The PDK used here is ASAP7 with modified .lib files: the timing, capacitance and power values were changed, while the .lef, .gds and wire RC files are unchanged. All results below are for the modified .lib, and differ from what the original PDK gives.

`config.mk`:
```
export PLATFORM = asap7
export DESIGN_NAME = rules9_seq
export DESIGN_NICKNAME = d
export VERILOG_FILES = /design/src/rtl/rules9_seq.sv
export SDC_FILE = /design/constraint.sdc
export NUM_CORES = 2
export LEC_CHECK = 0
export BUFFER_PORTS_ARGS = -buffer_cell BUFx4_ASAP7_75t_R
export CELL_PAD_IN_SITES_DETAIL_PLACEMENT = 1
export CELL_PAD_IN_SITES_GLOBAL_PLACEMENT = 2
export CORE_MARGIN = 1
export CORE_UTILIZATION = 43
export CORNER = TC
export CTS_BUF_LIST = BUFx4_ASAP7_75t_R BUFx8_ASAP7_75t_R
export CTS_CLUSTER_DIAMETER = 5
export DETAILED_ROUTE_END_ITERATION = 16
export GPL_ROUTABILITY_DRIVEN = 0
export PLACE_DENSITY = 0.95
export SLEW_MARGIN = 30
export SYNTH_ARGS = -nofsm -noshare
export SYNTH_HDL_FRONTEND = slang
export SYNTH_SLANG_ARGS = --single-unit
export TC_NLDM_LIB_FILES = /design/modified/asap7sc7p5t_AO_RVT_TT_nldm_211120.lib /design/modified/asap7sc7p5t_INVBUF_RVT_TT_nldm_220122.lib /design/modified/asap7sc7p5t_OA_RVT_TT_nldm_211120.lib /design/modified/asap7sc7p5t_SIMPLE_RVT_TT_nldm_211120.lib /design/modified/asap7sc7p5t_SEQ_RVT_TT_nldm_220123.lib
```
`constraint.sdc`:
```
# times in ps, capacitances in fF
create_clock -name clk -period 1890 [get_ports clk]
set_clock_uncertainty 15 [all_clocks]
set_input_delay 189 -clock clk [delete_from_list [all_inputs] [get_ports clk]]
set_output_delay 189 -clock clk [all_outputs]
set_load 2 [all_outputs]
```
`src/rtl/rules9_seq.sv`:
```
// rtl/rules9_seq.sv - serial 3x3 fuzzy rule scheduler: min() weights, sum_w and sum_w*c accumulation
// Optional FUZZY_SEQ_WMAX_EN adds w_max / w_max_idx outputs (strongest rule, lowest index on ties).
module rules9_seq #(
    parameter int MU_W  = 16,
    parameter int C_W   = 16,
    parameter int SW_W  = 20,
    parameter int SWC_W = 40
) (
    input  logic                    clk,
    input  logic                    rst_n,
    input  logic                    in_valid,
    output logic                    in_ready,
    input  logic [MU_W-1:0]         muT_neg,
    input  logic [MU_W-1:0]         muT_zero,
    input  logic [MU_W-1:0]         muT_pos,
    input  logic [MU_W-1:0]         muD_neg,
    input  logic [MU_W-1:0]         muD_zero,
    input  logic [MU_W-1:0]         muD_pos,
    input  logic                    cfg_we,
    input  logic [3:0]              cfg_addr,
    input  logic signed [C_W-1:0]   cfg_data,
    output logic                    busy,
    output logic                    out_valid,
    input  logic                    out_ready,
    output logic [SW_W-1:0]         sum_w,
    output logic signed [SWC_W-1:0] sum_wc
`ifdef FUZZY_SEQ_WMAX_EN
    ,
    output logic [MU_W-1:0]         w_max,
    output logic [3:0]              w_max_idx
`endif
);

    localparam int P_W = MU_W + C_W + 1;

    typedef enum logic [1:0] {S_IDLE, S_RUN, S_DONE} state_t;

    state_t                  r_state;
    state_t                  w_next;
    logic [MU_W-1:0]         r_mu_t [0:2];
    logic [MU_W-1:0]         r_mu_d [0:2];
    logic signed [C_W-1:0]   r_cons [0:8];
    logic [3:0]              r_idx;
    logic                    r_pv;
    logic [MU_W-1:0]         r_pw;
    logic signed [P_W-1:0]   r_pprod;
    logic [SW_W-1:0]         r_sum_w;
    logic signed [SWC_W-1:0] r_sum_wc;
`ifdef FUZZY_SEQ_WMAX_EN
    logic [3:0]              r_pidx;
    logic [MU_W-1:0]         r_wmax;
    logic [3:0]              r_wmax_idx;
`endif

    logic                    w_accept;
    logic                    w_cfg_wr;
    logic [3:0]              w_td;
    logic [3:0]              w_cidx;
    logic [MU_W-1:0]         w_a;
    logic [MU_W-1:0]         w_b;
    logic [MU_W-1:0]         w_w;
    logic signed [C_W-1:0]   w_c;
    logic signed [P_W-1:0]   w_wx;
    logic signed [P_W-1:0]   w_cx;
    logic signed [P_W-1:0]   w_prod;

    assign w_accept = in_valid && (r_state == S_IDLE);
    assign w_cfg_wr = cfg_we && (r_state == S_IDLE) && (cfg_addr < 4'd9);

    // Rule k = 3*i + j: upper two bits select the T set, lower two the dT set.
    always_comb begin
        w_td = 4'b0000;
        case (r_idx)
            4'd0:    w_td = 4'b0000;
            4'd1:    w_td = 4'b0001;
            4'd2:    w_td = 4'b0010;
            4'd3:    w_td = 4'b0100;
            4'd4:    w_td = 4'b0101;
            4'd5:    w_td = 4'b0110;
            4'd6:    w_td = 4'b1000;
            4'd7:    w_td = 4'b1001;
            4'd8:    w_td = 4'b1010;
            default: w_td = 4'b0000;
        endcase
    end

    assign w_cidx = (r_idx < 4'd9) ? r_idx : 4'd0;
    assign w_a    = r_mu_t[w_td[3:2]];
    assign w_b    = r_mu_d[w_td[1:0]];
    assign w_w    = (w_a < w_b) ? w_a : w_b;
    assign w_c    = r_cons[w_cidx];
    assign w_wx   = $signed({{C_W{1'b0}}, 1'b0, w_w});
    assign w_cx   = {{(MU_W+1){w_c[C_W-1]}}, w_c};
    assign w_prod = w_wx * w_cx;

    always_comb begin
        w_next = r_state;
        case (r_state)
            S_IDLE:  if (w_accept) w_next = S_RUN;
            S_RUN:   if (r_idx == 4'd9) w_next = S_DONE;
            S_DONE:  if (out_ready) w_next = S_IDLE;
            default: w_next = S_IDLE;
        endcase
    end

    always_ff @(posedge clk or negedge rst_n) begin
        if (!rst_n) begin
            r_state <= S_IDLE;
        end else begin
            r_state <= w_next;
        end
    end

    // Two-stage datapath: min/multiply registered, then accumulated one cycle later.
    always_ff @(posedge clk or negedge rst_n) begin
        if (!rst_n) begin
            for (int k = 0; k < 3; k++) begin
                r_mu_t[k] <= '0;
                r_mu_d[k] <= '0;
            end
            for (int k = 0; k < 9; k++) begin
                r_cons[k] <= '0;
            end
            r_idx    <= '0;
            r_pv     <= 1'b0;
            r_pw     <= '0;
            r_pprod  <= '0;
            r_sum_w  <= '0;
            r_sum_wc <= '0;
`ifdef FUZZY_SEQ_WMAX_EN
            r_pidx     <= '0;
            r_wmax     <= '0;
            r_wmax_idx <= '0;
`endif
        end else begin
            if (w_cfg_wr) begin
                r_cons[cfg_addr] <= cfg_data;
            end
            if (w_accept) begin
                r_mu_t[0] <= muT_neg;
                r_mu_t[1] <= muT_zero;
                r_mu_t[2] <= muT_pos;
                r_mu_d[0] <= muD_neg;
                r_mu_d[1] <= muD_zero;
                r_mu_d[2] <= muD_pos;
                r_idx     <= '0;
                r_pv      <= 1'b0;
                r_sum_w   <= '0;
                r_sum_wc  <= '0;
`ifdef FUZZY_SEQ_WMAX_EN
                r_wmax     <= '0;
                r_wmax_idx <= '0;
`endif
            end else if (r_state == S_RUN) begin
                if (r_idx < 4'd9) begin
                    r_pv    <= 1'b1;
                    r_pw    <= w_w;
                    r_pprod <= w_prod;
                    r_idx   <= r_idx + 4'd1;
`ifdef FUZZY_SEQ_WMAX_EN
                    r_pidx  <= r_idx;
`endif
                end else begin
                    r_pv <= 1'b0;
                end
                if (r_pv) begin
                    r_sum_w  <= r_sum_w + {{(SW_W-MU_W){1'b0}}, r_pw};
                    r_sum_wc <= r_sum_wc + {{(SWC_W-P_W){r_pprod[P_W-1]}}, r_pprod};
`ifdef FUZZY_SEQ_WMAX_EN
                    if (r_pw > r_wmax) begin
                        r_wmax     <= r_pw;
                        r_wmax_idx <= r_pidx;
                    end
`endif
                end
            end
        end
    end

    assign in_ready  = (r_state == S_IDLE);
    assign busy      = (r_state != S_IDLE);
    assign out_valid = (r_state == S_DONE);
    assign sum_w     = r_sum_w;
    assign sum_wc    = r_sum_wc;
`ifdef FUZZY_SEQ_WMAX_EN
    assign w_max     = r_wmax;
    assign w_max_idx = r_wmax_idx;
`endif

endmodule

```
`asap7_excerpts/config.mk`:
```
# From asap7/config.mk (excerpt)
# The design's config.mk overrides what is set with ?=.
export DONT_USE_CELLS          = *x1p*_ASAP7* *xp*_ASAP7*
export DONT_USE_CELLS          += SDF* ICG*
export PLACE_DENSITY ?= 0.60
export MIN_ROUTING_LAYER       ?= M2
export MIN_CLK_ROUTING_LAYER   ?= M4
export MAX_ROUTING_LAYER       ?= M7
```
`asap7_excerpts/tech.lef`:
```
# From asap7/lef/asap7_tech_1x_201209.lef (excerpt)
LAYER M1
  TYPE ROUTING ;
  DIRECTION VERTICAL ;
  PITCH 0.036 ;
  WIDTH 0.018 ;
END M1
LAYER M2
  TYPE ROUTING ;
  DIRECTION HORIZONTAL ;
  WIDTH 0.018 ;
  PITCH 0.045 0.036 ;
END M2
LAYER M3
  TYPE ROUTING ;
  DIRECTION VERTICAL ;
  PITCH 0.036 ;
  WIDTH 0.018 ;
END M3
LAYER M4
  TYPE ROUTING ;
  DIRECTION HORIZONTAL ;
  PITCH 0.048 ;
  WIDTH 0.024 ;
END M4
LAYER M5
  TYPE ROUTING ;
  DIRECTION VERTICAL ;
  PITCH 0.048 ;
  WIDTH 0.024 ;
END M5
LAYER M6
  TYPE ROUTING ;
  DIRECTION HORIZONTAL ;
  PITCH 0.064 ;
  WIDTH 0.032 ;
END M6
LAYER M7
  TYPE ROUTING ;
  DIRECTION VERTICAL ;
  PITCH 0.064 ;
  WIDTH 0.032 ;
  TYPE ROUTING ;
  DIRECTION VERTICAL ;
END M7
# From asap7/lef/asap7sc7p5t_28_R_1x_220121a.lef (excerpt)
SITE asap7sc7p5t
  CLASS CORE ;
  SIZE 0.054 BY 0.270 ;
END asap7sc7p5t
```
`asap7_excerpts/setRC.tcl`:
```
# From asap7/setRC.tcl (excerpt)
# kohm/um and fF/um, for estimates until the routed wires are extracted.
set_layer_rc -layer M2 -resistance 4.62311E-02 -capacitance 1.84542E-01
set_layer_rc -layer M3 -resistance 3.63251E-02 -capacitance 1.53955E-01
set_layer_rc -layer M4 -resistance 2.03083E-02 -capacitance 1.89434E-01
set_layer_rc -layer M5 -resistance 1.93005E-02 -capacitance 1.71593E-01
set_layer_rc -layer M6 -resistance 1.18619E-02 -capacitance 1.76146E-01
set_layer_rc -layer M7 -resistance 1.25311E-02 -capacitance 1.47030E-01
set_wire_rc -signal -resistance 3.23151E-02 -capacitance 1.73323E-01
set_wire_rc -clock -resistance 5.13971E-02 -capacitance 1.44549E-01
```
`asap7_excerpts/modified/cells.lib`:
```
/* modified .lib (not the original values) */
/* Excerpt of the modified library that the flow read. It holds, for a selection of cell families,
   the type with the most total area after synthesis. Some cells of the worst setup path after
   synthesis are included. Some of that path's arcs have their delay table, with only the index
   points near the path's slews and loads. Where several tables fit an arc's edges, the slowest sets
   its delay; tables that set no delay on this path are left out. Further tables are examples, with
   their first few index points only. Units and nominal conditions, the same in each file, are given
   once. Everything else is left out. */
/* /design/modified/asap7sc7p5t_AO_RVT_TT_nldm_211120.lib (modified) */
library (asap7sc7p5t_AO_RVT_TT_nldm_211120) {
  delay_model : table_lookup;
  capacitive_load_unit (1,ff);
  leakage_power_unit : "1pW";
  time_unit : "1ps";
  voltage_unit : "1V";
  nom_voltage : 0.7;
  lu_table_template (delay_template_7x7_x1) {
    variable_1 : input_net_transition;
    variable_2 : total_output_net_capacitance;
  }
  power_lut_template (power_template_7x7_x1) {
    variable_1 : input_transition_time;
    variable_2 : total_output_net_capacitance;
  }
  cell (AO21x1_ASAP7_75t_R) {
    area : 0.08748;
    leakage_power () {
      value : 185.639;
    }
    pin (Y) {
      direction : output;
      function : "(A1 * A2) + (B)";
      internal_power () {
        related_pin : "B";
        when : "(!A1 * !A2)";
        rise_power (power_template_7x7_x1) {
          index_1 ("5, 10");
          index_2 ("0.72, 1.44");
          values ( \
            "0.0879326, 0.0914596", \
            "0.0843134, 0.0876412" \
          );
        }
      }
    }
    pin (A1) {
      direction : input;
      capacitance : 0.500422;
      rise_capacitance : 0.500422;
      fall_capacitance : 0.492731;
    }
    pin (A2) {
      direction : input;
      capacitance : 0.513018;
      rise_capacitance : 0.513018;
      fall_capacitance : 0.512649;
    }
    pin (B) {
      direction : input;
      capacitance : 0.513663;
      rise_capacitance : 0.508059;
      fall_capacitance : 0.513663;
    }
  }
  cell (AO21x2_ASAP7_75t_R) {
    area : 0.10206;
    pin (Y) {
      direction : output;
      function : "(A1 * A2) + (B)";
      timing () {
        related_pin : "B";
        timing_sense : positive_unate;
        timing_type : combinational;
        when : "(!A1 * A2)";
        cell_rise (delay_template_7x7_x1) {
          index_1 ("5, 10, 20, 40");
          index_2 ("1.44, 2.88");
          values ( \
            "18.4467, 22.3155", \
            "20.5879, 24.4753", \
            "24.4174, 28.2736", \
            "30.4111, 34.2344" \
          );
        }
      }
    }
    pin (A1) {
      direction : input;
      capacitance : 0.500705;
      rise_capacitance : 0.500705;
      fall_capacitance : 0.493889;
    }
    pin (A2) {
      direction : input;
      capacitance : 0.51462;
      rise_capacitance : 0.51462;
      fall_capacitance : 0.514258;
    }
    pin (B) {
      direction : input;
      capacitance : 0.515201;
      rise_capacitance : 0.508685;
      fall_capacitance : 0.515201;
    }
  }
}
/* /design/modified/asap7sc7p5t_INVBUF_RVT_TT_nldm_220122.lib (modified) */
library (asap7sc7p5t_INVBUF_RVT_TT_nldm_211120) {
  lu_table_template (delay_template_7x7_x1) {
    variable_1 : input_net_transition;
    variable_2 : total_output_net_capacitance;
  }
  cell (BUFx2_ASAP7_75t_R) {
    area : 0.0729;
    leakage_power () {
      value : 257.845;
    }
    pin (Y) {
      direction : output;
      function : "A";
    }
    pin (A) {
      direction : input;
      capacitance : 0.641135;
      rise_capacitance : 0.641135;
      fall_capacitance : 0.641076;
    }
  }
  cell (BUFx3_ASAP7_75t_R) {
    area : 0.08748;
    pin (Y) {
      direction : output;
      function : "A";
      timing () {
        related_pin : "A";
        timing_sense : positive_unate;
        timing_type : combinational;
        cell_rise (delay_template_7x7_x1) {
          index_1 ("10, 20");
          index_2 ("5.76, 11.52");
          values ( \
            "21.1124, 28.1299", \
            "23.9953, 30.9375" \
          );
        }
      }
    }
    pin (A) {
      direction : input;
      capacitance : 0.755508;
      rise_capacitance : 0.755508;
      fall_capacitance : 0.755479;
    }
  }
  cell (INVx1_ASAP7_75t_R) {
    area : 0.04374;
    leakage_power () {
      value : 56.2747;
    }
    pin (Y) {
      direction : output;
      function : "!A";
    }
    pin (A) {
      direction : input;
      capacitance : 0.607529;
      rise_capacitance : 0.607529;
      fall_capacitance : 0.607254;
    }
  }
  cell (INVx3_ASAP7_75t_R) {
    area : 0.0729;
    pin (Y) {
      direction : output;
      function : "!A";
      timing () {
        related_pin : "A";
        timing_sense : negative_unate;
        timing_type : combinational;
        cell_rise (delay_template_7x7_x1) {
          index_1 ("40, 80, 160");
          index_2 ("1.44, 2.88, 5.76, 11.52");
          values ( \
            "11.4146, 15.0326, 20.4199, 28.4251", \
            "15.3248, 20.3252, 27.7287, 38.849", \
            "20.6629, 27.4276, 37.8405, 53.2109" \
          );
        }
      }
    }
    pin (A) {
      direction : input;
      capacitance : 1.73152;
      rise_capacitance : 1.73043;
      fall_capacitance : 1.73152;
    }
  }
}
/* /design/modified/asap7sc7p5t_OA_RVT_TT_nldm_211120.lib (modified) */
library (asap7sc7p5t_OA_RVT_TT_nldm_211120) {
  lu_table_template (delay_template_7x7_x1) {
    variable_1 : input_net_transition;
    variable_2 : total_output_net_capacitance;
  }
  cell (OA21x2_ASAP7_75t_R) {
    area : 0.10206;
    leakage_power () {
      value : 213.386;
    }
    pin (Y) {
      direction : output;
      function : "(A1 * B) + (A2 * B)";
    }
    pin (A1) {
      direction : input;
      capacitance : 0.64898;
      rise_capacitance : 0.64016;
      fall_capacitance : 0.64898;
    }
    pin (A2) {
      direction : input;
      capacitance : 0.684322;
      rise_capacitance : 0.683191;
      fall_capacitance : 0.684322;
    }
    pin (B) {
      direction : input;
      capacitance : 0.670005;
      rise_capacitance : 0.670005;
      fall_capacitance : 0.66118;
    }
  }
  cell (OA31x2_ASAP7_75t_R) {
    area : 0.2187;
    pin (Y) {
      direction : output;
      function : "(A1 * B1) + (A2 * B1) + (A3 * B1)";
      timing () {
        related_pin : "B1";
        timing_sense : positive_unate;
        timing_type : combinational;
        when : "(A1 * !A2 * !A3)";
        cell_fall (delay_template_7x7_x1) {
          index_1 ("5, 10, 20");
          index_2 ("1.44, 2.88");
          values ( \
            "36.3302, 42.0052", \
            "38.563, 44.2341", \
            "43.7503, 49.4017" \
          );
        }
      }
    }
    pin (A1) {
      direction : input;
      capacitance : 1.03165;
      rise_capacitance : 1.01271;
      fall_capacitance : 1.03165;
    }
    pin (A2) {
      direction : input;
      capacitance : 1.03699;
      rise_capacitance : 1.01994;
      fall_capacitance : 1.03699;
    }
    pin (A3) {
      direction : input;
      capacitance : 1.24446;
      rise_capacitance : 1.24446;
      fall_capacitance : 1.24274;
    }
    pin (B1) {
      direction : input;
      capacitance : 0.587106;
      rise_capacitance : 0.587106;
      fall_capacitance : 0.578037;
    }
  }
}
/* /design/modified/asap7sc7p5t_SIMPLE_RVT_TT_nldm_211120.lib (modified) */
library (asap7sc7p5t_SIMPLE_RVT_TT_nldm_211120) {
  lu_table_template (delay_template_7x7_x1) {
    variable_1 : input_net_transition;
    variable_2 : total_output_net_capacitance;
  }
  power_lut_template (power_template_7x7_x1) {
    variable_1 : input_transition_time;
    variable_2 : total_output_net_capacitance;
  }
  cell (AND2x2_ASAP7_75t_R) {
    area : 0.08748;
    leakage_power () {
      value : 167.76;
    }
    pin (Y) {
      direction : output;
      function : "(A * B)";
      timing () {
        related_pin : "A";
        timing_sense : positive_unate;
        timing_type : combinational;
        cell_rise (delay_template_7x7_x1) {
          index_1 ("5, 10");
          index_2 ("1.44, 2.88, 5.76");
          values ( \
            "16.6784, 19.7538, 25.0972", \
            "17.718, 20.7842, 26.1481" \
          );
        }
      }
    }
    pin (A) {
      direction : input;
      capacitance : 0.396327;
      rise_capacitance : 0.396327;
      fall_capacitance : 0.385484;
    }
    pin (B) {
      direction : input;
      capacitance : 0.431584;
      rise_capacitance : 0.43134;
      fall_capacitance : 0.431584;
    }
  }
  cell (FAx1_ASAP7_75t_R) {
    area : 0.20412;
    leakage_power () {
      value : 356.478;
    }
    pin (CON) {
      direction : output;
      function : "(!A * !B) + (!A * !CI) + (!B * !CI)";
      internal_power () {
        related_pin : "CI";
        when : "(!A * B)";
        rise_power (power_template_7x7_x1) {
          index_1 ("5, 10");
          index_2 ("0.72, 1.44, 2.88");
          values ( \
            "0.183273, 0.183985, 0.184659", \
            "0.181977, 0.182603, 0.183433" \
          );
        }
      }
    }
    pin (SN) {
      direction : output;
      function : "(A * B * !CI) + (A * !B * CI) + (!A * B * CI) + (!A * !B * !CI)";
      timing () {
        related_pin : "B";
        timing_sense : non_unate;
        timing_type : combinational;
        cell_fall (delay_template_7x7_x1) {
          index_1 ("10, 20, 40");
          index_2 ("1.44, 2.88, 5.76");
          values ( \
            "49.3458, 75.039, 125.942", \
            "52.3486, 77.9561, 129.004", \
            "58.0575, 83.6802, 134.54" \
          );
        }
      }
    }
    pin (A) {
      direction : input;
      capacitance : 1.75388;
      rise_capacitance : 1.75036;
      fall_capacitance : 1.75388;
    }
    pin (B) {
      direction : input;
      capacitance : 1.91684;
      rise_capacitance : 1.91603;
      fall_capacitance : 1.91684;
    }
    pin (CI) {
      direction : input;
      capacitance : 1.43468;
      rise_capacitance : 1.43261;
      fall_capacitance : 1.43468;
    }
  }
  cell (NAND2x1_ASAP7_75t_R) {
    area : 0.08748;
    leakage_power () {
      value : 135.029;
    }
    pin (Y) {
      direction : output;
      function : "(!A) + (!B)";
      timing () {
        related_pin : "A";
        timing_sense : negative_unate;
        timing_type : combinational;
        cell_fall (delay_template_7x7_x1) {
          index_1 ("20, 40, 80");
          index_2 ("1.44, 2.88");
          values ( \
            "12.8781, 17.2359", \
            "15.9829, 21.077", \
            "20.1026, 26.6219" \
          );
        }
      }
    }
    pin (A) {
      direction : input;
      capacitance : 1.01989;
      rise_capacitance : 1.01989;
      fall_capacitance : 0.98259;
    }
    pin (B) {
      direction : input;
      capacitance : 1.02004;
      rise_capacitance : 1.01851;
      fall_capacitance : 1.02004;
    }
  }
  cell (NOR2x1_ASAP7_75t_R) {
    area : 0.08748;
    leakage_power () {
      value : 119.812;
    }
    pin (Y) {
      direction : output;
      function : "(!A * !B)";
    }
    pin (A) {
      direction : input;
      capacitance : 1.21165;
      rise_capacitance : 1.16613;
      fall_capacitance : 1.21165;
    }
    pin (B) {
      direction : input;
      capacitance : 1.23079;
      rise_capacitance : 1.23079;
      fall_capacitance : 1.2278;
    }
  }
  cell (NOR2x2_ASAP7_75t_R) {
    area : 0.1458;
    pin (Y) {
      direction : output;
      function : "(!A * !B)";
      timing () {
        related_pin : "A";
        timing_sense : negative_unate;
        timing_type : combinational;
        cell_rise (delay_template_7x7_x1) {
          index_1 ("40, 80");
          index_2 ("2.88, 5.76, 11.52");
          values ( \
            "27.5173, 36.7141, 52.6117", \
            "34.7366, 46.243, 65.2035" \
          );
        }
      }
    }
    pin (A) {
      direction : input;
      capacitance : 2.33626;
      rise_capacitance : 2.25379;
      fall_capacitance : 2.33626;
    }
    pin (B) {
      direction : input;
      capacitance : 2.4815;
      rise_capacitance : 2.4815;
      fall_capacitance : 2.47266;
    }
  }
  cell (OR2x2_ASAP7_75t_R) {
    area : 0.08748;
    leakage_power () {
      value : 235.792;
    }
    pin (Y) {
      direction : output;
      function : "(A) + (B)";
      timing () {
        related_pin : "B";
        timing_sense : positive_unate;
        timing_type : combinational;
        cell_fall (delay_template_7x7_x1) {
          index_1 ("20, 40, 80");
          index_2 ("1.44, 2.88");
          values ( \
            "20.2181, 22.7521", \
            "24.6169, 27.189", \
            "30.8247, 33.5116" \
          );
        }
      }
    }
    pin (A) {
      direction : input;
      capacitance : 0.506717;
      rise_capacitance : 0.495458;
      fall_capacitance : 0.506717;
    }
    pin (B) {
      direction : input;
      capacitance : 0.520764;
      rise_capacitance : 0.520764;
      fall_capacitance : 0.519559;
    }
  }
  cell (TIEHIx1_ASAP7_75t_R) {
    area : 0.04374;
    leakage_power () {
      value : 1.55199;
    }
    pin (H) {
      direction : output;
      function : "1";
    }
  }
  cell (XNOR2x2_ASAP7_75t_R) {
    area : 0.16038;
    leakage_power () {
      value : 406.844;
    }
    pin (Y) {
      direction : output;
      function : "(A * B) + (!A * !B)";
    }
    pin (A) {
      direction : input;
      capacitance : 1.15746;
      rise_capacitance : 1.15239;
      fall_capacitance : 1.15746;
    }
    pin (B) {
      direction : input;
      capacitance : 1.11901;
      rise_capacitance : 1.11901;
      fall_capacitance : 0.994566;
    }
  }
  cell (XOR2x2_ASAP7_75t_R) {
    area : 0.16038;
    pin (Y) {
      direction : output;
      function : "(A * !B) + (!A * B)";
      timing () {
        related_pin : "A";
        timing_sense : negative_unate;
        timing_type : combinational;
        when : "B";
        cell_rise (delay_template_7x7_x1) {
          index_1 ("40, 80");
          index_2 ("1.44, 2.88, 5.76");
          values ( \
            "31.2543, 34.0677, 38.8888", \
            "36.7904, 39.5891, 44.4016" \
          );
        }
      }
    }
    pin (A) {
      direction : input;
      capacitance : 1.0958;
      rise_capacitance : 0.998585;
      fall_capacitance : 1.0958;
    }
    pin (B) {
      direction : input;
      capacitance : 1.15672;
      rise_capacitance : 1.15672;
      fall_capacitance : 1.14756;
    }
  }
}
/* /design/modified/asap7sc7p5t_SEQ_RVT_TT_nldm_220123.lib (modified) */
library (asap7sc7p5t_SEQ_RVT_TT_nldm_220123) {
  lu_table_template (delay_template_7x7) {
    variable_1 : input_net_transition;
    variable_2 : total_output_net_capacitance;
  }
  power_lut_template (passive_power_template_7x1) {
    variable_1 : input_transition_time;
  }
  cell (DFFASRHQNx1_ASAP7_75t_R) {
    area : 0.37908;
    leakage_power () {
      value : 320.296;
    }
    pin (QN) {
      direction : output;
      function : "IQN";
      timing () {
        related_pin : "CLK";
        timing_sense : non_unate;
        timing_type : rising_edge;
        cell_fall (delay_template_7x7) {
          index_1 ("5, 10, 20");
          index_2 ("2.88, 5.76, 11.52");
          values ( \
            "63.1831, 75.8066, 96.1244", \
            "64.8087, 77.432, 97.7544", \
            "67.9678, 80.5934, 100.917" \
          );
        }
      }
    }
    pin (CLK) {
      direction : input;
      capacitance : 0.481415;
      rise_capacitance : 0.481415;
      fall_capacitance : 0.47954;
      internal_power () {
        when : "(!D * !RESETN * !SETN * !QN)";
        rise_power (passive_power_template_7x1) {
          index_1 ("5, 10");
          values ( \
            "0.259004, 0.256185" \
          );
        }
      }
    }
    pin (D) {
      direction : input;
      capacitance : 0.584146;
      rise_capacitance : 0.584146;
      fall_capacitance : 0.581105;
    }
    pin (RESETN) {
      direction : input;
      capacitance : 0.769382;
      rise_capacitance : 0.769382;
      fall_capacitance : 0.766817;
    }
    pin (SETN) {
      direction : input;
      capacitance : 1.12263;
      rise_capacitance : 1.12033;
      fall_capacitance : 1.12263;
    }
    ff (IQN,IQNN) {
      clear : "!SETN";
      clocked_on : "CLK";
      next_state : "!D";
      preset : "!RESETN";
    }
  }
}
```
Results with the modified .lib:
Yosys cells after proc, flatten, opt, wreduce, memory -nomap -nowiden
Memory sizes are Yosys's and may differ from the RTL's.
Index checks and enable logic that the tools add are counted.
Storage, ports and cells
  bits in read-only memories: 64
  logic and storage cells: 89
  memories kept: 1
  register bits after elaboration: 356
Memory list
  (name not given): words 16, bits a word 4, rd ports 1, clocked after memory_dff 0, write ports 0, line 73  | case (r_idx)
Operators by class
  multipliers: 1
  $lt $le $gt $ge: 8
  reduce and logical (&&, ||, !) cells: 13
  mux-type cells: 30
  eq/ne operators: 6
  add/subtract/negate cells: 3
  bitwise logic cells: 5
Operators by type and width (count)
  bitwise mux 144 bit: 1
  two-way mux 16 bit: 8
  two-way mux 40 bit: 3
  binary-select mux 16 bit (select 2 bit): 2
  binary-select mux 16 bit (select 4 bit): 1
  demux 16 bit (select 4 bit): 1
  two-way mux 20 bit: 3
  adder 40 bit: 1
  multiplier 17 x 16 -> 33 bit: 1
  adder 20 x 16 -> 20 bit: 1
  < comparator 16 bit: 1
  two-way mux 4 bit: 4
  greater-or-equal comparator 5 bit, second input constant: 2
  NOT 4 -> 5 bit: 2
  < comparator 4 bit, second input constant: 2
  nonzero test 2 bit: 4
  greater-or-equal comparator 3 bit, second input constant: 2
  two-way mux 2 bit: 3
  NOT 2 -> 3 bit: 2
  one-hot mux 2 bit (3 select lines): 1
  AND reduction 3 bit: 2
  < comparator 5 x 1 -> 1 bit, second input constant: 1
  adder 4 x 1 -> 4 bit, second input constant: 1
  == test 4 bit, second input constant: 1
  9 further kinds: 16

Longest topological paths before layout
An unclocked memory read counts as a cell.
  depth in word-level cells: 8
  mapped depth: 42
  depth with buffers taken out: 33

Worst setup path before layout
OpenSTA, ideal clock, no wires.
  kind: register to register
  start: register r_idx[0]
  end: register r_pprod[31]
  path slack: 517.6 ps
  cell stages (with the launch flop): 35
  arrival time: 1335.3 ps
  required time: 1852.9 ps
  clock period less this slack: 1372.4 ps
  cells stage by stage: DFFASRHQNx1 -> INVx3 -> BUFx6f -> AO21x2 -> BUFx3 -> AOI21x1 -> AO222x2 -> OA211x2 -> OAI22x1 -> AOI211x1 -> NOR2x2 -> NAND2x1 -> BUFx3 -> BUFx2 -> OAI21x1 -> BUFx2 -> OR2x2 -> FAx1 -> FAx1 -> INVx1 -> AND3x1 -> BUFx2 -> FAx1 -> XOR2x2 -> FAx1 -> OR2x2 -> MAJx2 -> OA211x2 -> OA31x2 -> OA31x2 -> OA211x2 -> OAI21x1 -> AO31x2 -> AO21x1 -> OA211x2
On the way
  longest elaborated chain between the ends: 8
RTL lines
  start, declared: line 43  | logic [3:0] r_idx;
  start signal, assigned: line 159  | r_idx <= r_idx + 4'd1;
  memory (16 x 4 bit)
  NOT 2 -> 3 bit, on equally long branches: line 88, 89
  binary-select mux 16 bit (select 2 bit), on equally long branches: line 88, 89
  two-way mux 16 bit, on equally long branches (2 in a row): line 88, 89
  < comparator 16 bit: line 90  | assign w_w = (w_a < w_b) ? w_a : w_b;
  two-way mux 16 bit: line 90
  multiplier 17 x 16 -> 33 bit: line 94  | assign w_prod = w_wx * w_cx;
  end signal, assigned: line 158  | r_pprod <= w_prod;
  end, declared: line 46  | logic signed [P_W-1:0] r_pprod;
Parallel ways exist; a longest one is shown, timed or not. The select of a mux whose other input is x is not followed.
A chain may end at the register's enable or synchronous reset.

Worst setup path after layout
Same ends and word-level chain as after synthesis.

Cells and area after synthesis, for the excerpt's cell types
Cells by type
  DFFASRHQNx1: count 356, area of all instances 134.952 um2
  FAx1: count 194, area of all instances 39.599 um2
  AO21x1: count 404, area of all instances 35.342 um2
  NOR2x1: count 403, area of all instances 35.254 um2
  INVx1: count 412, area of all instances 18.021 um2
  OA21x2: count 175, area of all instances 17.860 um2
  XNOR2x2: count 111, area of all instances 17.802 um2
  XOR2x2: count 89, area of all instances 14.274 um2
  BUFx2: count 188, area of all instances 13.705 um2
  AND2x2: count 137, area of all instances 11.985 um2
  OR2x2: count 118, area of all instances 10.323 um2
  NAND2x1: count 114, area of all instances 9.973 um2
  OA31x2: count 30, area of all instances 6.561 um2
  BUFx3: count 11, area of all instances 0.962 um2
  AO21x2: count 3, area of all instances 0.306 um2
  NOR2x2: count 1, area of all instances 0.146 um2
  INVx3: count 1, area of all instances 0.073 um2
  TIEHIx1: count 1, area of all instances 0.044 um2
  other types (34): count 539, area of all instances 63.729 um2
  all cells: count 3287, area of all instances 430.912 um2

Worst setup path after synthesis, arc by arc
OpenSTA, ideal clock, no wires.
Start of the path
  kind: register to register
  launch clock arrival: 0.0 ps
Arc by arc
  DFFASRHQNx1: timing arc CLK to QN, edges rise to fall, input transition 0.0 ps, fanout 8, load 6.24 fF, arc delay 75.9 ps
  INVx3: timing arc A to Y, edges fall to rise, input transition 55.8 ps, fanout 4, load 2.98 fF, arc delay 17.3 ps
  BUFx6f: timing arc A to Y, edges rise to rise, input transition 19.8 ps, fanout 10, load 6.60 fF, arc delay 20.2 ps
  AO21x2: timing arc B to Y, edges rise to rise, input transition 12.6 ps, fanout 3, load 1.72 fF, arc delay 22.3 ps
  BUFx3: timing arc A to Y, edges rise to rise, input transition 15.9 ps, fanout 10, load 6.42 fF, arc delay 23.6 ps
  AOI21x1: timing arc A2 to Y, edges rise to fall, input transition 20.4 ps, fanout 5, load 2.65 fF, arc delay 20.2 ps
  AO222x2: timing arc C1 to Y, edges fall to fall, input transition 27.9 ps, fanout 3, load 2.10 fF, arc delay 56.4 ps
  OA211x2: timing arc B to Y, edges fall to fall, input transition 21.5 ps, fanout 1, load 1.29 fF, arc delay 55.2 ps
  OAI22x1: timing arc B2 to Y, edges fall to rise, input transition 20.7 ps, fanout 1, load 0.73 fF, arc delay 23.5 ps
  AOI211x1: timing arc A1 to Y, edges rise to fall, input transition 30.8 ps, fanout 2, load 2.84 fF, arc delay 38.9 ps
  NOR2x2: timing arc A to Y, edges fall to rise, input transition 56.5 ps, fanout 8, load 5.80 fF, arc delay 40.8 ps
  NAND2x1: timing arc A to Y, edges rise to fall, input transition 48.9 ps, fanout 3, load 1.97 fF, arc delay 18.9 ps
  [12 not listed]
  XOR2x2: timing arc A to Y, edges fall to rise, input transition 51.2 ps, fanout 1, load 1.92 fF, arc delay 33.7 ps
  FAx1: timing arc B to SN, edges rise to fall, input transition 11.6 ps, fanout 3, load 2.75 fF, arc delay 73.2 ps
  OR2x2: timing arc B to Y, edges fall to fall, input transition 57.5 ps, fanout 1, load 0.92 fF, arc delay 26.4 ps
  MAJx2: timing arc C to Y, edges fall to fall, input transition 8.2 ps, fanout 2, load 1.11 fF, arc delay 26.0 ps
  OA211x2: timing arc B to Y, edges fall to fall, input transition 11.4 ps, fanout 1, load 0.58 fF, arc delay 47.8 ps
  OA31x2: timing arc B1 to Y, edges fall to fall, input transition 17.3 ps, fanout 2, load 1.54 fF, arc delay 42.7 ps
  OA31x2: timing arc A1 to Y, edges fall to fall, input transition 18.8 ps, fanout 3, load 2.38 fF, arc delay 40.6 ps
  OA211x2: timing arc A1 to Y, edges fall to fall, input transition 22.7 ps, fanout 4, load 3.74 fF, arc delay 57.2 ps
  OAI21x1: timing arc A1 to Y, edges fall to rise, input transition 31.9 ps, fanout 2, load 2.14 fF, arc delay 33.4 ps
  AO31x2: timing arc A1 to Y, edges rise to rise, input transition 41.8 ps, fanout 6, load 4.39 fF, arc delay 43.9 ps
  AO21x1: timing arc A2 to Y, edges rise to rise, input transition 30.1 ps, fanout 1, load 0.46 fF, arc delay 26.0 ps
  OA211x2: timing arc B to Y, edges rise to rise, input transition 11.1 ps, fanout 1, load 0.58 fF, arc delay 35.6 ps
At the end point
  arrival time: 1335.3 ps
  required time: 1852.9 ps
  path slack: 517.6 ps

Results with the modified .lib:
==> impl_metrics.yaml <==
worst_setup_path:
  crit_family: "compound AO/OA/AOI/OAI gates"
  crit_type: "flip-flop to flip-flop"
  cpPeakStageDelay_ps: 104
  cp_slowest_cell: "NAND2x1"
  path_buf_inv: 6
  timing.critical_path.mode_cell: "FAx1"
  start_kind: "flip-flop"
  cp.depth: 32
  crit_path_end_kind: "flip-flop"
  critPathRequiredTime_ps: 1940
  arrival_ps: 1667
  r2r_cells: 32
  cp_max_fo: 58
finish:
  finish.net_count: 4070
  ff_latch_area_um2: 135
  multiInputGateArea_um2: 262
  drive_above_1_share_pct: 31.1
  stdcell_area_um2: 485
  fillers: 6641
  fin_util_pct: 49.0
  num_antenna_cells: 0
  area_delta_synth_final_pct: 12.6
cts:
  htree_num_levels: 3
  cts_tree: "done"
  clk_latency_ps: 90
  clock_path_buffers: 3
  numCtsBuffers: 67
  cts_resized: 0
  cts_root_buffer: "BUFx8"
  holdBufCountCts: 0
  path_clk_slew_ps: 13
  post-cts-setup-buffers: 0
  cts_num_sinks: 356
routing:
  ant_nets: 0
  wire_per_inst_um: 2.47
  remaining_drc_errors: 0
  wl_m3_mm: 4.86
  dr_wl_m4_mm: 1.03
  via_count: 30500
  drt-total-wl_mm: 10.1
  first_iter_violations: 703
  vias_per_cell: 7.43
  wl_m2_mm: 4.01
  dr.pass1.iters: 4
min_path:
  whs_path_depth: 1
  hold_class: "flip-flop to flip-flop"
global_routing:
  track_usage_pct: 10.7
  overflow: 0
  first_global_vias: 28800
  grt_pass1_wl_mm: 15.9
  grt_max_degree: 142
sta:
  period_minus_slack_ps: 1617
  min_period_over_period_pct: 85.5
  fmax_mhz: 618
  finalSetupViolations: 0
  worst_pin_slew_ps: 224
  maxSlewHeadroom_pct: 29.9
  final_max_slew_viol_count: 0
  grt_setup_unrepaired: "no"
  tns_ps: 0
  hold_viol: 0
synthesis:
  ys_ff_latch: 356
  syn_inst: 3287
  syn_avg_cell_area_um2: 0.131
  ys_seq_area_share_pct: 31.3
  synth_area_um2: 431
  synth_area_leaders: "DFFASRHQNx1 31%, FAx1 9.2%, AO21x1 8.2%, NOR2x1 8.2%, INVx1 4.2%"
  yosys_warnings: 1
  yosys.area.top_type: "DFFASRHQNx1"
  yosysUniqueCellTypes: 52
  synthArstFlopShare_pct: 100
  synth_ff_type: "DFFASRHQNx1"
  synth_top_cell_area_share_pct: 31.3
floorplan:
  fp.dieH_um: 33.7
  core_area_um2: 989
  ioPinCount: 184
  design.die.area_um2: 1130
  initial_utilization_pct: 43.6
  die_x_um: 33.7
  rows: 116
place:
  placed_area_um2: 463
  port_buffers: 183
  dp_hpwl_mm: 7.48
flow_run:
  maxCapViolations: 0
status:
  status: "completed"
## registers in the layout, summed over array words and instances (netlist names)
register and cells:
r_pw 16, r_pv 1, r_state 2, r_cons 144
r_pprod 33, sum_w 20, sum_wc 40, r_idx 4
r_mu_d 48, r_mu_t 48
## final timing paths
kind                               endpoint      from  slack (ps)
worst max register to register  r_pprod[31]  r_idx[0]         273
max in group asynchronous       r_pprod[21]     rst_n        1412
min in group asynchronous        r_cons[24]     rst_n         102
worst min-delay path               sum_w[3]  sum_w[3]          47
worst max-delay path            r_pprod[31]  r_idx[0]         273
worst min register to register     sum_w[3]  sum_w[3]          47
## synth_stat cells (all sizes together) (5+ instances only)
master     number
INV           416
AO21          407
NOR2          404
DFFASRHQN     356
BUF           207
FA            194
OA21          175
AND2          137
OR2           118
NAND2         115
XNOR2         114
AND3          108
XOR2           89
OR3            69
MAJ            64
OAI21          64
AOI21          38
OA31           30
OA211          26
OA22           25
OR4            20
AND4           19
AO31           15
OAI22          14
AO22           11
AO221           9
NAND3           7
AO32            6
AOI211          6
AO222           5
## cell families after synthesis
| logic type | count (synthesis) | share of synthesized area, % |
|---|---|---|
| AO/OA/AOI/OAI | 845 | 21.4 |
| XOR/XNOR | 203 | 7.57 |
| adder cells (fa/ha/maj) | 258 | 11.1 |
| buffers and inverters | 623 | 7.93 |
| flip-flops | 356 | 31.3 |
| other | 1 | 0.0102 |
| AND/OR/NAND/NOR | 1001 | 20.7 |
## placed cells by master (no fill, tap or decap), types with 89 or more instances in the layout
cell	instances
NAND2x1	114
OR2x2	118
OA21x2	175
DFFASRHQNx1	356
TIEHIx1	356
BUFx4	182
AO21x1	403
FAx1	194
NOR2x1	403
AND2x2	137
XNOR2x2	111
INVx1	415
AND3x1	107
XOR2x2	89
## per-layer routing
metal,share of wire (%),vias to the layer above,global-route usage [%]
M7,0,-,0
M6,0,0,0
M5,2.3,2,1.81
M4,10,206,2.83
M3,48,1713,21.0
M2,40,17700,26.9
M1,-,10900,-
## metrics by stage
stage,hold slack [ps],instances,setup WS (ps)
after floorplan,43.6,3642,518
after global placement,45.3,3951,199
after detailed placement,45.9,3965,205
after CTS,45.9,4088,201
after global routing,47.7,4100,206
final,47.1,4100,273
## area by class of cell
| cell class | count | area share, % |
|---|---|---|
| well taps | 291 | 1.75 |
| repair buffers | 251 | 5.69 |
| tie cells | 356 | 3.21 |
| clock buffers | 75 | 2.71 |
| clock inverters | 48 | 1.09 |
| flip-flops and latches | 356 | 27.8 |
| inverters | 416 | 3.77 |
| multi-input cells | 2307 | 54.0 |
Power is not shown: default switching activity piles up to over one toggle a cycle in this logic, so the estimate is an artifact.
